**config.mk**
```make
export PLATFORM = asap7
export DESIGN_NAME = led_fade_pwm
export DESIGN_NICKNAME = d
export VERILOG_FILES = /design/src/rtl/led_pkg.sv /design/src/rtl/led_pwm_core.sv /design/src/rtl/led_fade_pwm.sv
export SDC_FILE = /design/constraint.sdc
export NUM_CORES = 1
export LEC_CHECK = 0
export BUFFER_PORTS_ARGS = -buffer_cell BUFx2_ASAP7_75t_R
export CAP_MARGIN = 20
export CORE_AREA = 1 1 10.8 11
export CORNER = BC
export DETAILED_ROUTE_END_ITERATION = 6
export DIE_AREA = 0 0 11.8 12
export PLACE_DENSITY = 0.61
export SYNTH_ARGS = -nofsm -noshare
export SYNTH_HDL_FRONTEND = slang
export SYNTH_SLANG_ARGS = --single-unit
```
**constraint.sdc**
```tcl
# times in ps, capacitances in fF
create_clock -name clock -period 415 [get_ports clock]
set_input_delay 83 -clock clock [delete_from_list [all_inputs] [get_ports clock]]
set_output_delay 83 -clock clock [all_outputs]
set_load 5 [all_outputs]
```
**src/rtl/led_pkg.sv**
```systemverilog
// led_pkg: fade-state encoding, default sizing constants and small helpers
// shared by led_fade_pwm and led_pwm_core.
package led_pkg;

  // Fade FSM state encoding; the encoding is visible on the fade_state port.
  typedef enum logic [1:0] {
    FADE_OFF  = 2'b00,
    FADE_RISE = 2'b01,
    FADE_ON   = 2'b10,
    FADE_FALL = 2'b11
  } fade_state_t;

  // Default PWM counter / brightness width.
  localparam int LED_DEFAULT_PWM_BITS = 8;

  // Default number of clocks per brightness step.
  localparam int LED_DEFAULT_STEP_DIV = 16;

  // Prescaler width; wide enough for any step divider up to 65535.
  localparam int LED_PRESC_BITS = 16;

  // True for the two states in which the level ramps.
  function automatic logic is_fading(input fade_state_t s);
    return (s == FADE_RISE) || (s == FADE_FALL);
  endfunction

  // True when a state change is the natural end of a ramp (RISE->ON, FALL->OFF).
  function automatic logic is_fade_end(input fade_state_t from_s, input fade_state_t to_s);
    return ((from_s == FADE_RISE) && (to_s == FADE_ON)) ||
           ((from_s == FADE_FALL) && (to_s == FADE_OFF));
  endfunction

endpackage

```
**src/rtl/led_pwm_core.sv**
```systemverilog
// led_pwm_core: free-running PWM counter, brightness-to-duty mapping and the
// registered comparator that drives the LED pad.
// Build option: define LED_FADE_GAMMA_EN to map duty = (level*level) >> PWM_BITS
// (perceptual square-law curve); otherwise duty equals level.
module led_pwm_core
  import led_pkg::*;
#(
  parameter int PWM_BITS = LED_DEFAULT_PWM_BITS
) (
  input  logic                clock,
  input  logic                reset_n,
  input  logic [PWM_BITS-1:0] level,
  output logic                pwm_out
);

  logic [PWM_BITS-1:0] count_r;
  logic [PWM_BITS-1:0] duty_s;
  logic                pwm_r;

`ifdef LED_FADE_GAMMA_EN
  // Square-law gamma: full-width product, keep the upper half.
  function automatic logic [PWM_BITS-1:0] gamma_map(input logic [PWM_BITS-1:0] lvl);
    logic [2*PWM_BITS-1:0] wide;
    logic [2*PWM_BITS-1:0] sq;
    wide = {{PWM_BITS{1'b0}}, lvl};
    sq   = wide * wide;
    return sq[2*PWM_BITS-1:PWM_BITS];
  endfunction

  assign duty_s = gamma_map(level);
`else
  assign duty_s = level;
`endif

  // PWM period counter: free-runs and wraps naturally, independent of the fade FSM.
  always_ff @(posedge clock or negedge reset_n) begin
    if (!reset_n) begin
      count_r <= '0;
    end else begin
      count_r <= count_r + PWM_BITS'(1);
    end
  end

  // Comparator register: high while the period counter is below the duty value.
  always_ff @(posedge clock or negedge reset_n) begin
    if (!reset_n) begin
      pwm_r <= 1'b0;
    end else begin
      pwm_r <= (count_r < duty_s);
    end
  end

  assign pwm_out = pwm_r;

endmodule

```
**src/rtl/led_fade_pwm.sv**
```systemverilog
// led_fade_pwm: fades an LED between dark and full brightness on request.
// A four-state FSM (OFF/RISE/ON/FALL) ramps the brightness level by one every
// STEP_DIV clocks; led_pwm_core turns the level into a registered PWM drive.
// Build option: LED_FADE_GAMMA_EN selects the gamma duty mapping inside
// led_pwm_core; FSM, level and timing are identical in both builds.
module led_fade_pwm
  import led_pkg::*;
#(
  parameter int PWM_BITS = LED_DEFAULT_PWM_BITS,
  parameter int STEP_DIV = LED_DEFAULT_STEP_DIV
) (
  input  logic                clock,
  input  logic                reset_n,
  input  logic                enable,
  input  logic                led_req,
  output logic                pwm_out,
  output logic [PWM_BITS-1:0] level,
  output logic [1:0]          fade_state,
  output logic                fade_done
);

  localparam logic [PWM_BITS-1:0]       LEVEL_MAX  = {PWM_BITS{1'b1}};
  localparam logic [PWM_BITS-1:0]       LEVEL_ZERO = {PWM_BITS{1'b0}};
  localparam logic [PWM_BITS-1:0]       LEVEL_ONE  = PWM_BITS'(1);
  localparam logic [LED_PRESC_BITS-1:0] PRESC_LAST = LED_PRESC_BITS'(STEP_DIV - 1);
  localparam logic [LED_PRESC_BITS-1:0] PRESC_ZERO = {LED_PRESC_BITS{1'b0}};
  localparam logic [LED_PRESC_BITS-1:0] PRESC_ONE  = LED_PRESC_BITS'(1);

  fade_state_t               state_r;
  fade_state_t               state_s;
  logic [PWM_BITS-1:0]       level_r;
  logic [PWM_BITS-1:0]       level_s;
  logic [PWM_BITS-1:0]       stepped_level_s;
  logic [LED_PRESC_BITS-1:0] presc_r;
  logic [LED_PRESC_BITS-1:0] presc_s;
  logic                      done_r;
  logic                      done_s;
  logic                      step_due_s;

  // A step is due on the STEP_DIV-th clock since the prescaler last cleared.
  assign step_due_s = (presc_r == PRESC_LAST);

  // Step datapath: the level a ramping state holds after this edge, saturating
  // at the ends so the level can never wrap.
  always_comb begin
    stepped_level_s = level_r;
    if (step_due_s) begin
      case (state_r)
        FADE_RISE: begin
          if (level_r != LEVEL_MAX) begin
            stepped_level_s = level_r + LEVEL_ONE;
          end else begin
            stepped_level_s = level_r;
          end
        end
        FADE_FALL: begin
          if (level_r != LEVEL_ZERO) begin
            stepped_level_s = level_r - LEVEL_ONE;
          end else begin
            stepped_level_s = level_r;
          end
        end
        default: begin
          stepped_level_s = level_r;
        end
      endcase
    end else begin
      stepped_level_s = level_r;
    end
  end

  // FSM state register: asynchronous reset returns the block to OFF.
  always_ff @(posedge clock or negedge reset_n) begin
    if (!reset_n) begin
      state_r <= FADE_OFF;
    end else begin
      state_r <= state_s;
    end
  end

  // FSM next state: enable low wins; a change of led_req wins over ramp completion.
  always_comb begin
    state_s = state_r;
    if (!enable) begin
      state_s = FADE_OFF;
    end else begin
      case (state_r)
        FADE_OFF: begin
          if (led_req) begin
            state_s = FADE_RISE;
          end else begin
            state_s = FADE_OFF;
          end
        end
        FADE_RISE: begin
          if (!led_req) begin
            state_s = FADE_FALL;
          end else if (stepped_level_s == LEVEL_MAX) begin
            state_s = FADE_ON;
          end else begin
            state_s = FADE_RISE;
          end
        end
        FADE_ON: begin
          if (!led_req) begin
            state_s = FADE_FALL;
          end else begin
            state_s = FADE_ON;
          end
        end
        FADE_FALL: begin
          if (led_req) begin
            state_s = FADE_RISE;
          end else if (stepped_level_s == LEVEL_ZERO) begin
            state_s = FADE_OFF;
          end else begin
            state_s = FADE_FALL;
          end
        end
        default: begin
          state_s = FADE_OFF;
        end
      endcase
    end
  end

  // FSM outputs: next level, prescaler and completion pulse for the registers.
  always_comb begin
    level_s = level_r;
    presc_s = presc_r;
    done_s  = 1'b0;
    if (!enable) begin
      level_s = LEVEL_ZERO;
      presc_s = PRESC_ZERO;
      done_s  = 1'b0;
    end else begin
      case (state_r)
        FADE_RISE, FADE_FALL: begin
          level_s = stepped_level_s;
        end
        FADE_ON: begin
          level_s = level_r;
        end
        default: begin
          level_s = LEVEL_ZERO;
        end
      endcase
      if (state_s != state_r) begin
        presc_s = PRESC_ZERO;
        done_s  = is_fade_end(state_r, state_s);
      end else if (!is_fading(state_r)) begin
        presc_s = PRESC_ZERO;
        done_s  = 1'b0;
      end else if (step_due_s) begin
        presc_s = PRESC_ZERO;
        done_s  = 1'b0;
      end else begin
        presc_s = presc_r + PRESC_ONE;
        done_s  = 1'b0;
      end
    end
  end

  // Datapath registers: level, step prescaler and fade_done pulse.
  always_ff @(posedge clock or negedge reset_n) begin
    if (!reset_n) begin
      level_r <= LEVEL_ZERO;
      presc_r <= PRESC_ZERO;
      done_r  <= 1'b0;
    end else begin
      level_r <= level_s;
      presc_r <= presc_s;
      done_r  <= done_s;
    end
  end

  led_pwm_core #(
    .PWM_BITS(PWM_BITS)
  ) u_pwm_core (
    .clock   (clock),
    .reset_n (reset_n),
    .level   (level_r),
    .pwm_out (pwm_out)
  );

  assign level      = level_r;
  assign fade_state = state_r;
  assign fade_done  = done_r;

endmodule

```
Word level (Yosys, flattened, before mapping):

Cells that the tools add are included.

* add/subtract/negate cells: 4
* magnitude comparators: 1
* reduce and logical (&&, ||, !) cells: 9
* muxes and demuxes: 20
* equal/unequal tests: 9

Operators with widths (number)
* $mux W16: 4
* $mux W8: 4
* $pmux W8 S2: 2
* $add A16 B1 Y16 const B: 1
* $add A8 B1 Y8 const B: 2
* $eq A16 B4 Y1 const B: 1
* $mux W2: 5
* $eq A8 B8 Y1 const B: 1
* $logic_not A8 Y1: 1
* $lt A8 B8 Y1: 1
* $ne A8 B8 Y1 const B: 1
* $pmux W2 S4: 1
* $reduce_bool A8 Y1: 1
* $sub A8 B1 Y8 const B: 1
* $eq A2 B2 Y1 const B: 3
* $logic_not A2 Y1: 2
* $mux W1: 4
* $eq A2 B1 Y1 const B: 1
* $logic_and A1 B1 Y1: 2
* $logic_or A1 B1 Y1: 2
* $ne A2 B2 Y1: 1
* $ne A2 B2 Y1 const B: 1
* $reduce_or A2 Y1: 1

* flip-flop bits (word level): 36
* input bits: 4
* output and inout bits: 12
* logic and storage cells: 49

Longest topological paths before layout:

Gate-level depths: netlist (run 1).

* depth after elaboration: 14
* mapped depth: 11
* mapped depth without buffers: 8

Cells and area by module:

A second synthesis (run 1) with hierarchy kept.

* cell total of the unflattened synthesis: 259
* area, all modules: 37.689 um2

Modules (own cells, without submodules)
* led_fade_pwm: instances 1, area each 30.953 um2, seq. area each 10.235 um2, cells each 221
* led_pwm_core: instances 1, area each 6.736 um2, seq. area each 3.412 um2, cells each 38

Worst setup path before layout (run 1):

OpenSTA, ideal clock, no wires.

* path type: flip-flop to flip-flop
* start: register presc_r[1]
* end: register presc_r[15]
* path buffers: 0
* setup slack: 114.0 ps
* period minus slack after synthesis: 301.0 ps
* data required time: 400.5 ps
* cell stages (with the launch flop): 9
* arrival time: 286.5 ps
* library setup time: 14.5 ps
* cell sequence: DFFASRHQNx1 -> OR4x1 -> OR4x1 -> OR3x1 -> OR3x1 -> OR3x1 -> OR3x1 -> XOR2x2 -> AND2x4

* cells in the longest elaborated chain, start to end: 10
* elaborated cells on any way between the ends: 16
* those cells by class: 1 x add/sub; 3 x eq/ne; 11 x mux; 1 x reduce/logical

RTL lines
* start, declared: RTL line led_fade_pwm.sv:34 `logic [LED_PRESC_BITS-1:0] presc_r;`
* start signal, assigned: RTL line led_fade_pwm.sv:172 `presc_r <= presc_s;`
* $eq A16 B4 Y1: RTL line led_fade_pwm.sv:41 `assign step_due_s = (presc_r == PRESC_LAST);`
* $mux W8: RTL line led_fade_pwm.sv:47 `if (step_due_s) begin`
* $eq A8 B8 Y1 or $logic_not A8 Y1 (tied branches): RTL line led_fade_pwm.sv:98, led_fade_pwm.sv:114
* $mux W2, on equally long branches: RTL line led_fade_pwm.sv:98, led_fade_pwm.sv:114
* $mux W2, on equally long branches: RTL line led_fade_pwm.sv:96, led_fade_pwm.sv:112
* $pmux W2 S4: RTL line led_fade_pwm.sv:87 `case (state_r)`
* $mux W2: RTL line led_fade_pwm.sv:84 `if (!enable) begin`
* $ne A2 B2 Y1: RTL line led_fade_pwm.sv:148 `if (state_s != state_r) begin`
* $mux W16 (*): RTL line led_fade_pwm.sv:148
* $mux W16 (*): RTL line led_fade_pwm.sv:132 `if (!enable) begin`
* net presc_s[15]: RTL line led_fade_pwm.sv:35 `logic [LED_PRESC_BITS-1:0] presc_s;`

The timed path passes the listed nets; every way through them passes the cells marked *.
A chain may end at the register's enable or synchronous reset.

Final worst setup path (run 1):

* start: register level_r[0] (netlist: level[0])
* end: register presc_r[10]

* cells in the longest elaborated chain, start to end: 12
* elaborated cells on any way between the ends: 19
* those cells by class: 2 x add/sub; 3 x eq/ne; 12 x mux; 2 x reduce/logical

RTL lines
* start, declared: RTL line led_fade_pwm.sv:31 `logic [PWM_BITS-1:0] level_r;`
* start signal, assigned: RTL line led_fade_pwm.sv:171 `level_r <= level_s;`
* $sub A8 B1 Y8 (tied with other cells): RTL line led_fade_pwm.sv:58 `stepped_level_s = level_r - LEVEL_ONE;`
* $mux W8, on equally long branches: RTL line led_fade_pwm.sv:57, led_fade_pwm.sv:50
* $pmux W8 S2: RTL line led_fade_pwm.sv:48 `case (state_r)`
* $mux W8 (*): RTL line led_fade_pwm.sv:47
* $eq A8 B8 Y1 or $logic_not A8 Y1 (tied branches): RTL line led_fade_pwm.sv:98, led_fade_pwm.sv:114
* $mux W2, on equally long branches: RTL line led_fade_pwm.sv:98, led_fade_pwm.sv:114
* $mux W2, on equally long branches: RTL line led_fade_pwm.sv:96, led_fade_pwm.sv:112
* $pmux W2 S4 (*): RTL line led_fade_pwm.sv:87
* $mux W2 (*): RTL line led_fade_pwm.sv:84
* $ne A2 B2 Y1 (*): RTL line led_fade_pwm.sv:148
* $mux W16 (*): RTL line led_fade_pwm.sv:148
* $mux W16 (*): RTL line led_fade_pwm.sv:132
* net presc_s[10]: RTL line led_fade_pwm.sv:35

Marks and branches as above.

==> results of run 1 <==
[critical path: cells and delay by family (launching register included)]
kind	cells	cell delay, ps
AND/OR/NAND/NOR	4	141
flip-flops	1	72
AO/OA/AOI/OAI	4	101
[cell usage in the layout (no fill, tap or decap), types with 9 or more instances in the layout]
master / netlist / final
AND3x1: 14 / 14
INVx1: 16 / 16
XOR2x2: 9 / 9
OAI21x1: 10 / 10
AND2x2: 10 / 10
AND4x1: 12 / 12
DFFASRHQNx1: 36 / 36
TIEHIx1: 1 / 36
NAND2x1: 16 / 16
NOR2x1: 10 / 10
BUFx2: 10 / 20
OR4x1: 10 / 10
OR3x1: 14 / 14
[stage by stage]
| stage | power (uW) | setup WS, ps |
|---|---|---|
| after global placement | 101 | 94.5 |
| after CTS | 206 | 87.9 |
| after floorplan | 96.7 | 114 |
| final | 203 | 83.2 |
| after detailed placement | 101 | 92.1 |
| after global routing | 210 | 76.7 |
[synth_stat cells, types with 4 or more instances]
cell type,instances,share of area
OAI21x1,10,0.031
AND3x2,7,0.019
NAND3x1,4,0.017
OA21x2,7,0.019
AO32x1,4,0.013
AO21x1,7,0.016
AND2x2,10,0.024
NOR2x1,10,0.024
XOR2x2,9,0.039
BUFx2,10,0.020
INVx1,16,0.019
OAI22x1,5,0.020
AND3x1,14,0.033
DFFASRHQNx1,36,0.37
OR3x1,14,0.033
OA31x2,6,0.035
OA211x2,4,0.013
OR2x2,6,0.014
MAJx2,4,0.014
OR4x1,10,0.027
NAND2x1,16,0.038
AND4x1,12,0.033
[cell type report]
| class | count | area, um^2 | share of cell area |
|---|---|---|---|
| Tie cell | 36 | 1.57 | 0.0379 |
| Timing Repair Buffer | 15 | 1.09 | 0.0263 |
| Tap cell | 72 | 2.10 | 0.0506 |
| Clock buffer | 8 | 1.01 | 0.0242 |
| Multi-Input combinational cell | 186 | 21.4 | 0.515 |
| Sequential cell | 36 | 13.6 | 0.329 |
| Inverter | 16 | 0.700 | 0.0169 |
[registers in the layout (all words and copies together), names as in the netlist]
| name | count |
|---|---|
| u_pwm_core.count_r | 8 |
| fade_done | 1 |
| level | 8 |
| presc_r | 16 |
| fade_state | 2 |
| u_pwm_core.pwm_out | 1 |
[power groups by stage]
stage / Clock (uW) / Combinational, uW / Sequential [uW]
finish: 105 / 20.2 / 78.2
global route: 110 / 21.4 / 78.4
CTS: 107 / 20.2 / 78.2
detailed placement: 0 / 20.1 / 80.7
global placement: 0 / 20.1 / 80.7
floorplan: 0 / 18.1 / 78.6
[routing by layer]
metal / vias up / wire length (um)
M1: 973 / -
M2: 1499 / 278
M3: 142 / 357
M6: 0 / 0
M5: 0 / 15
M7: - / 0
M4: 18 / 64
[worst paths after layout]
kind,to,slack [ps],start,cells after the start
worst max-delay path,presc_r[10]$_DFF_PN0_,83,level[0]$_DFFE_PN0P_,8
max in group asynchronous,presc_r[6]$_DFF_PN0_,330,reset_n,1
worst min register to register,u_pwm_core.count_r[0]$_DFF_PN0_,47,u_pwm_core.count_r[0]$_DFF_PN0_,0
worst max register to register,presc_r[10]$_DFF_PN0_,83,level[0]$_DFFE_PN0P_,8
min in group asynchronous,u_pwm_core.pwm_out$_DFF_PN0_,61,reset_n,1
worst min-delay path,u_pwm_core.count_r[0]$_DFF_PN0_,47,u_pwm_core.count_r[0]$_DFF_PN0_,0
[cells by family after synthesis]
logic type,count (synthesis)
flops,36
compound gates,61
simple gates,110
other cells,1
fa+ha+maj,4
xor+xnor,11
buf+inv,32
==> impl_results.md, run 1 <==
* Status: finished clean
* DR WL/cell at 1.94 um
* Flop and latch count out of synthesis at 36
* Fin crit period at 332 ps
* Final core utilization at 0.437
* Hpwl dp at 529 um
* Max-cap viol count at 0
* Drt pass-1 iters at 4
* Grt peak-use layer: M2
* Final Max Slew Viols at 0
* FILL cells at 509
* Final setup viols at 0
* Share of layout cells above drive strength 1 at 0.293
* Vias at 2632
* Sequential share of power at 0.385
* ANT cells at 0
* Final net count at 300
* RSZ-0062 raised after global routing: no
* Post-synth ARST share at 1.00
* Internal Power at 141 uW
* Seq/Total Area, Yosys at 0.367
* H-tree levels at 2
* Area after DPL at 40.5 um^2
* Post-synthesis cell type count at 40
* Number of port buffers at 15
* Leak at 0.0204 uW
* Clk_skew at 3.14 ps
* Simple-Gate Fraction of Synth Area at 0.289
* Grt ovf at 0
* Worst Path Max Fanout at 12
* Clock latency on the worst-skew pair at 39 ps
* Worst path slowest cell: DFFASRHQNx1
* Clk buf depth at 2
* Crit-path cells: OR4x1 -> OR4x1 -> AO22x1 -> AO21x1 -> NAND3x1 -> OA31x2 -> OA21x2 -> AND3x2
* Max rail drop VDD at 1530 uV
* Total clock sinks at 36
* M4 Usage GRT at 0.0166
* Hold Path Class: flop to flop
* Global-route wire length before repair at 1150 um
* DR vias/cell at 7.13
* Compound-Gate Fraction of Synth Area at 0.224
* Root Buffer Master: BUFx2
* M2 Usage GRT at 0.149
* Die X-Extent at 11.8 um
* Logic pwr share at 0.100
* Net Sw Frac at 0.306
* NetSw at 62.1 uW
* Max stage delay on crit path at 72 ps
* Least-Margin Pin Slew at 117 ps
* Area Overhead vs Synth at 11.6%
* Placed insts at 361
* Clock Power Share at 0.515
* Xor-xnor portion of the synthesized cell area at 0.0474
* Critical Path End Type: flop
* Synthesized area per cell at 0.146 um^2
* Number of global-route vias before repair at 2290
* Core area at 95.0 um^2
* Total wire length at 715 um
* Worst Path Required at 441 ps
* Starting Density at 0.392
* RePlAce Congestion at 0.561
* GRT Total Usage at 0.0623
* Max Fclk at 3010 MHz
* Post-CTS Resized at 0
* Num CTS Buffers at 5
* Die Ht at 12 um
* # IOs at 16
* Fin crit share at 0.800
* ANT nets after route at 0
* Hold WS at 46.8 ps
* Top_reg_cell synth: DFFASRHQNx1
* Crit path top cell by count: OR4x1
* Power Density at 4890 nW/um^2
* Syn Inst Count at 255
* Hold Buf Count CTS at 0
* FP Rows at 36
* Worst rel slew slack at 0.634
* Largest family of logic cells by synthesized area: simple AND/OR/NAND/NOR gates
* Fin area at 41.5 um^2
* Layout Cells excl Fill at 369
* Post-synthesis adder-cell area fraction at 0.0141
* Crit path arrival time at 358 ps
* Post-CTS Repair Setup Buffers at 0
* Ys Warns at 1
* CTS tree: built
* Cell area after synthesis at 37.2 um^2
* Iteration-0 DRC Markers at 81
* Setup TNS Final at 0 ps
* Pin count of the biggest net entering global routing at 37
* Final hold violation count at 0
* Die Footprint at 142 um^2
* M3 Usage GRT at 0.124
* Startpoint types: flop
* Kind of critical path: flop to flop
* Clock transition at the registers of the reported paths at 26 ps
* # DRC at 0
(Power assumes the default switching activity.)
==> inputs of run 2 (changes only) <==
Settings changed: PLACE_DENSITY 0.61 to 0.63.
Clock period 415 ps to 280 ps, I/O delays scaled along.
==> run 2 against run 1 <==
  * Combinational power increased by 86%
  * Clock skew increased by 1.7 ps
  * Global-route usage increased by 0.38 points
  * Clock power increased by 16%
  * Die area unchanged
  * Routed wire length increased by 5.0%
  * Critical path depth increased by 1
==> impl_results.md, run 2 (synthesis results as in run 1) <==
* Status: finished clean
* Hold Buf Count CTS at 0
* Total wire length at 751 um
* Layout Cells excl Fill at 430
* Worst path bufs/invs at 1
* Clock transition at the registers of the reported paths at 28 ps
* Grt ovf at 0
* Number of global-route vias before repair at 2550
* CTS tree: built
* Crit-path leading delay family: simple AND/OR/NAND/NOR gates
* Final hold violation count at 0
* Largest Register: presc_r
* # DRC at 0
* Startpoint types: flop
* Least-Margin Pin Slew at 116 ps
* Crit path arrival time at 314 ps
* Most common cell after layout, fill and taps aside: BUFx3
* Die Ht at 12 um
* Worst Path Max Fanout at 4
* Worst Path Required at 317 ps
* RePlAce Congestion at 0.561
* DR vias/cell at 6.60
* Root Buffer Master: BUFx2
* Drt pass-1 iters at 4
* Number of port buffers at 15
* Max rail drop VDD at 2300 uV
* Crit-path cells: BUFx3 -> NOR3x1 -> AND3x1 -> AND4x1 -> AOI211x1 -> OR4x1 -> OR4x1 -> OA211x2 -> OA21x2
* Num CTS Buffers at 5
* Max stage delay on crit path at 50 ps
* Most frequent cells in the layout: BUFx3, DFFASRHQNx1, TIEHIx1, BUFx2
* Kind of critical path: flop to flop
* Hold Path Class: input pin to asynchronous set/reset pin
* Die X-Extent at 11.8 um
* Share of layout cells above drive strength 1 at 0.433
* Total clock sinks at 36
* H-tree levels at 2
* Clock latency on the worst-skew pair at 40 ps
* Vias at 2838
* Hpwl dp at 580 um
* Setup TNS Final at 0 ps
* Final Max Slew Viols at 0
* Clk buf depth at 2
* Core area at 95.0 um^2
* Area Overhead vs Synth at 26.1%
* Crit path top cell by count: OR4x1
* Die Footprint at 142 um^2
* DR WL/cell at 1.75 um
* Critical Path End Type: flop
* Placed insts at 414
* Iteration-0 DRC Markers at 39
* Max reg flops at 16
* Worst rel slew slack at 0.636
* Power Density at 5810 nW/um^2
* Final net count at 361
* Pin count of the biggest net entering global routing at 37
* Fin crit period at 277 ps
* Starting Density at 0.392
* Global-route wire length before repair at 1220 um
* # IOs at 16
* Final setup viols at 0
* ANT cells at 0
* Clk_skew at 4.83 ps
* Leak at 0.0298 uW
* Worst path slowest cell: DFFASRHQNx1
* Fin crit share at 0.991
* RSZ-0062 raised after global routing: yes
* GRT Total Usage at 0.0661
* Max Fclk at 3600 MHz
* Max-cap viol count at 0
* ANT nets after route at 0
* FP Rows at 36
-- run 2: metal layers --
| layer | wire length, um | global-route usage |
|---|---|---|
| M6 | 0 | 0 |
| M7 | 0 | 0 |
| M2 | 321 | 0.162 |
| M4 | 47 | 0.0134 |
| M3 | 365 | 0.130 |
| M5 | 17 | 0.0168 |
-- run 2: power by group --
part           internal, uW  leakage [uW]  total [uW]  switching, uW
sequential              112       0.00370         113           1.16
clock                  54.7      0.000538         122           67.4
combinational          12.2        0.0256        37.5           25.2
total                   179        0.0298         273           93.9
-- run 2: path summary, 6_finish.rpt --
path / depth (start not counted) / endpoint / slack (ps) / start
worst max-delay path: 9 / fade_state[0]$_DFF_PN0_ / 3 / presc_r[1]$_DFF_PN0_
worst min-delay path: 1 / u_pwm_core.count_r[7]$_DFF_PN0_ / 32 / reset_n
worst max register to register: 9 / fade_state[0]$_DFF_PN0_ / 3 / presc_r[1]$_DFF_PN0_
worst min register to register: 0 / u_pwm_core.count_r[0]$_DFF_PN0_ / 47 / u_pwm_core.count_r[0]$_DFF_PN0_
max in group asynchronous: 1 / level[2]$_DFFE_PN0P_ / 220 / reset_n
min in group clock: 2 / fade_state[0]$_DFF_PN0_ / 35 / enable
-- run 2: worst register-to-register path: stages, from the launching register on --
cell	delay, ps
DFFASRHQNx1	50
BUFx3	19
NOR3x1	15
AND3x1	29
AND4x1	30
AOI211x1	20
OR4x1	35
OR4x1	36
OA211x2	25
OA21x2	17
-- run 2: through the flow --
step	area (um^2)	power, uW	utilization	setup slack (ps)	hold WS (ps)
5_1_grt	46.9	282	0.494	-4.49	32.9
2_1_floorplan	38.8	143	-	-18.1	39.1
3_3_place_gp	45.3	153	0.477	-4.05	51.1
3_5_place_dp	45.3	153	0.477	-5.98	51.8
6_report	46.9	273	0.494	2.50	31.5
4_1_cts	46.3	275	0.487	0.0781	34.0
-- run 2: timing repair --
action                     4_1_cts  5_1_grt
gates cloned                     1        0
setup endpoints to repair       15       19
gates resized for setup          0        6
pin swaps                        4       29
setup buffers                    2        5
-- run 2: final cells by class --
cell class,instances,area [um^2]
Inverter,16,0.700
Timing Repair Buffer,75,6.46
Clock inverter,1,0.0729
Multi-Input combinational cell,187,21.7
Sequential cell,36,13.6
Tap cell,72,2.10
Clock buffer,7,0.671
Tie cell,36,1.57
Fill cell,498,48.1
==> inputs of run 3 (changes only) <==
Settings changed: CORE_AREA 1 1 10.8 11 to 1 1 9.4 9.6, DIE_AREA 0 0 11.8 12 to 0 0 10.4 10.6, PLACE_DENSITY 0.63 to 0.8.
==> run 3 against run 2 <==
  * Via count increased by 0.53%
  * Sequential share of layout area increased by 0.82 points
  * Design area decreased by 2.7%
  * Die area decreased by 22%
  * Clock-buffer cell count unchanged
  * Sequential power about the same
  * Clock power decreased by 7%
  * Non-clock buffer count decreased by 10
  * Fmax decreased by 0.28%
  * First-iteration DRC count increased by 54%
  * Critical path type unchanged
  * Largest power group unchanged
==> impl_results.md, run 3 (synthesis results as in run 1) <==
* FF-to-FF setup slack at 2 ps
* Area after DPL at 44.5 um^2
* FF+latch area at 13.6 um^2
* Vias at 2853
* Clock transition at the registers of the reported paths at 23 ps
* Num CTS Buffers at 5
* Fin crit share at 0.994
* Status: finished clean
* RePlAce Congestion at 0.614
* Die Ht at 10.6 um
* Sequential share of power at 0.427
* Setup TNS Final at 0 ps
* Starting Density at 0.531
* Total clock sinks at 36
* Hold Path Class: input pin to asynchronous set/reset pin
* Fin area at 45.6 um^2
* RSZ-0062 raised after global routing: yes
* Final setup viols at 0
* Internal Power at 176 uW
* Most common cell after layout, fill and taps aside: BUFx3
* Clk_skew at 3.68 ps
* # IOs at 16
* ANT cells at 0
* Kind of critical path: flop to flop
* Clock Power Share at 0.432
* Crit path arrival time at 315 ps
* Drt pass-1 iters at 4
* Hpwl dp at 567 um
* # DRC at 0
* Logic pwr share at 0.140
* Grt ovf at 0
* Reg2reg path depth at 9
* R2r startpoint: level[0]$_DFFE_PN0P_
* H-tree levels at 2
* Number of port buffers at 15
* Hold WS at 34.2 ps
* Reg-to-Reg End: fade_state[0]$_DFF_PN0_
* Max rail drop VDD at 2550 uV
* DR WL/cell at 1.83 um
* Startpoint types: flop
* Global-route wire length before repair at 1210 um
* Largest Register: presc_r
* Share of layout cells above drive strength 1 at 0.409
* Max reg flops at 16
* Final Max Slew Viols at 0
* Leak at 0.0283 uW
* DR vias/cell at 6.98
* Critical Path End Type: flop
* GRT Total Usage at 0.0849
* Fin crit period at 278 ps
* Hold Buf Count CTS at 0
* Pin count of the biggest net entering global routing at 37
* NetSw at 88.1 uW
* Clk buf depth at 2
* Least-Margin Pin Slew at 119 ps
* Area Overhead vs Synth at 22.6%
* Max-cap viol count at 0
* Final hold violation count at 0
* Worst rel slew slack at 0.627
* Core area at 70.1 um^2
* Die X-Extent at 10.4 um
* Final core utilization at 0.651
* Final net count at 351
* ANT nets after route at 0
* Iteration-0 DRC Markers at 60
* Number of global-route vias before repair at 2581
* CTS tree: built
* Die Footprint at 110 um^2
* Root Buffer Master: BUFx2
* Worst Path Required at 317 ps
* Total wire length at 747 um
* Power Density at 5790 nW/um^2
* FP Rows at 31
* Multi-input logic area at 21.6 um^2
* Most frequent cells in the layout: BUFx3, DFFASRHQNx1, TIEHIx1, BUFx2
* Clock latency on the worst-skew pair at 39 ps
* Net Sw Frac at 0.333
* FILL cells at 371
* Max Fclk at 3590 MHz
* Worst Path Max Fanout at 5
==> run 3: worst max path at each step <==
stage                               startpoint                      end  slack (ps)  cells past startpoint
final                     level[0]$_DFFE_PN0P_  fade_state[0]$_DFF_PN0_           2                      9
after global routing      level[0]$_DFFE_PN0P_     presc_r[9]$_DFF_PN0_          -2                      9
after CTS                 level[0]$_DFFE_PN0P_  fade_state[0]$_DFF_PN0_           1                      9
after detailed placement  level[0]$_DFFE_PN0P_    presc_r[14]$_DFF_PN0_          -1                      8
after global placement    level[0]$_DFFE_PN0P_     presc_r[6]$_DFF_PN0_           2                      8
after floorplan           presc_r[1]$_DFF_PN0_    presc_r[15]$_DFF_PN0_         -18                      8
==> run 3: critical path, cell delays in order, from the launching register on <==
cell         delay (ps)
DFFASRHQNx1          54
OR4x1                37
BUFx6f               18
OR3x1                21
AND3x1               16
OA21x2               17
OR4x1                33
OR4x1                34
OA211x2              27
OA21x2               17
==> run 3: final cells by class <==
cell class,instances,area share
inverters,16,0.0153
well taps,62,0.0396
repair buffers,65,0.124
clock buffers,7,0.0147
flip-flops and latches,36,0.299
multi-input cells,187,0.473
tie cells,36,0.0345
==> run 3: routing by layer <==
layer / vias to the layer above / part of all wire / global-route usage / wire length (um)
M7: - / 0 / 0 / 0
M6: 0 / 0 / 0 / 0
M5: 0 / 0.028 / 0.0212 / 21
M4: 21 / 0.11 / 0.0272 / 84
M3: 185 / 0.50 / 0.170 / 371
M2: 1571 / 0.36 / 0.196 / 270
M1: 1076 / - / - / -
==> run 3: stage by stage <==
stage                     instances  power (uW)  setup WS [ps]
after floorplan                 290         143          -18.1
after global placement          398         152           1.82
after detailed placement        398         153          -1.47
after CTS                       406         266           1.00
after global routing            409         273          -2.38
final                           409         264           1.73
==> run 3: power by group through the flow <==
stage | sequential, uW | combinational (uW) | clock [uW]
finish | 113 | 37.1 | 114
global route | 113 | 38.9 | 121
CTS | 113 | 36.7 | 117
detailed placement | 117 | 36.0 | 0
global placement | 117 | 35.6 | 0
floorplan | 117 | 26.8 | 0
==> run 3: repair_timing <==
action / 4_1_cts / 5_1_grt
endpoints found under the setup margin: 8 / 16
pin swaps: 0 / 15
setup buffers: 0 / 3
resized for setup: 1 / 4
cloned: 1 / 0
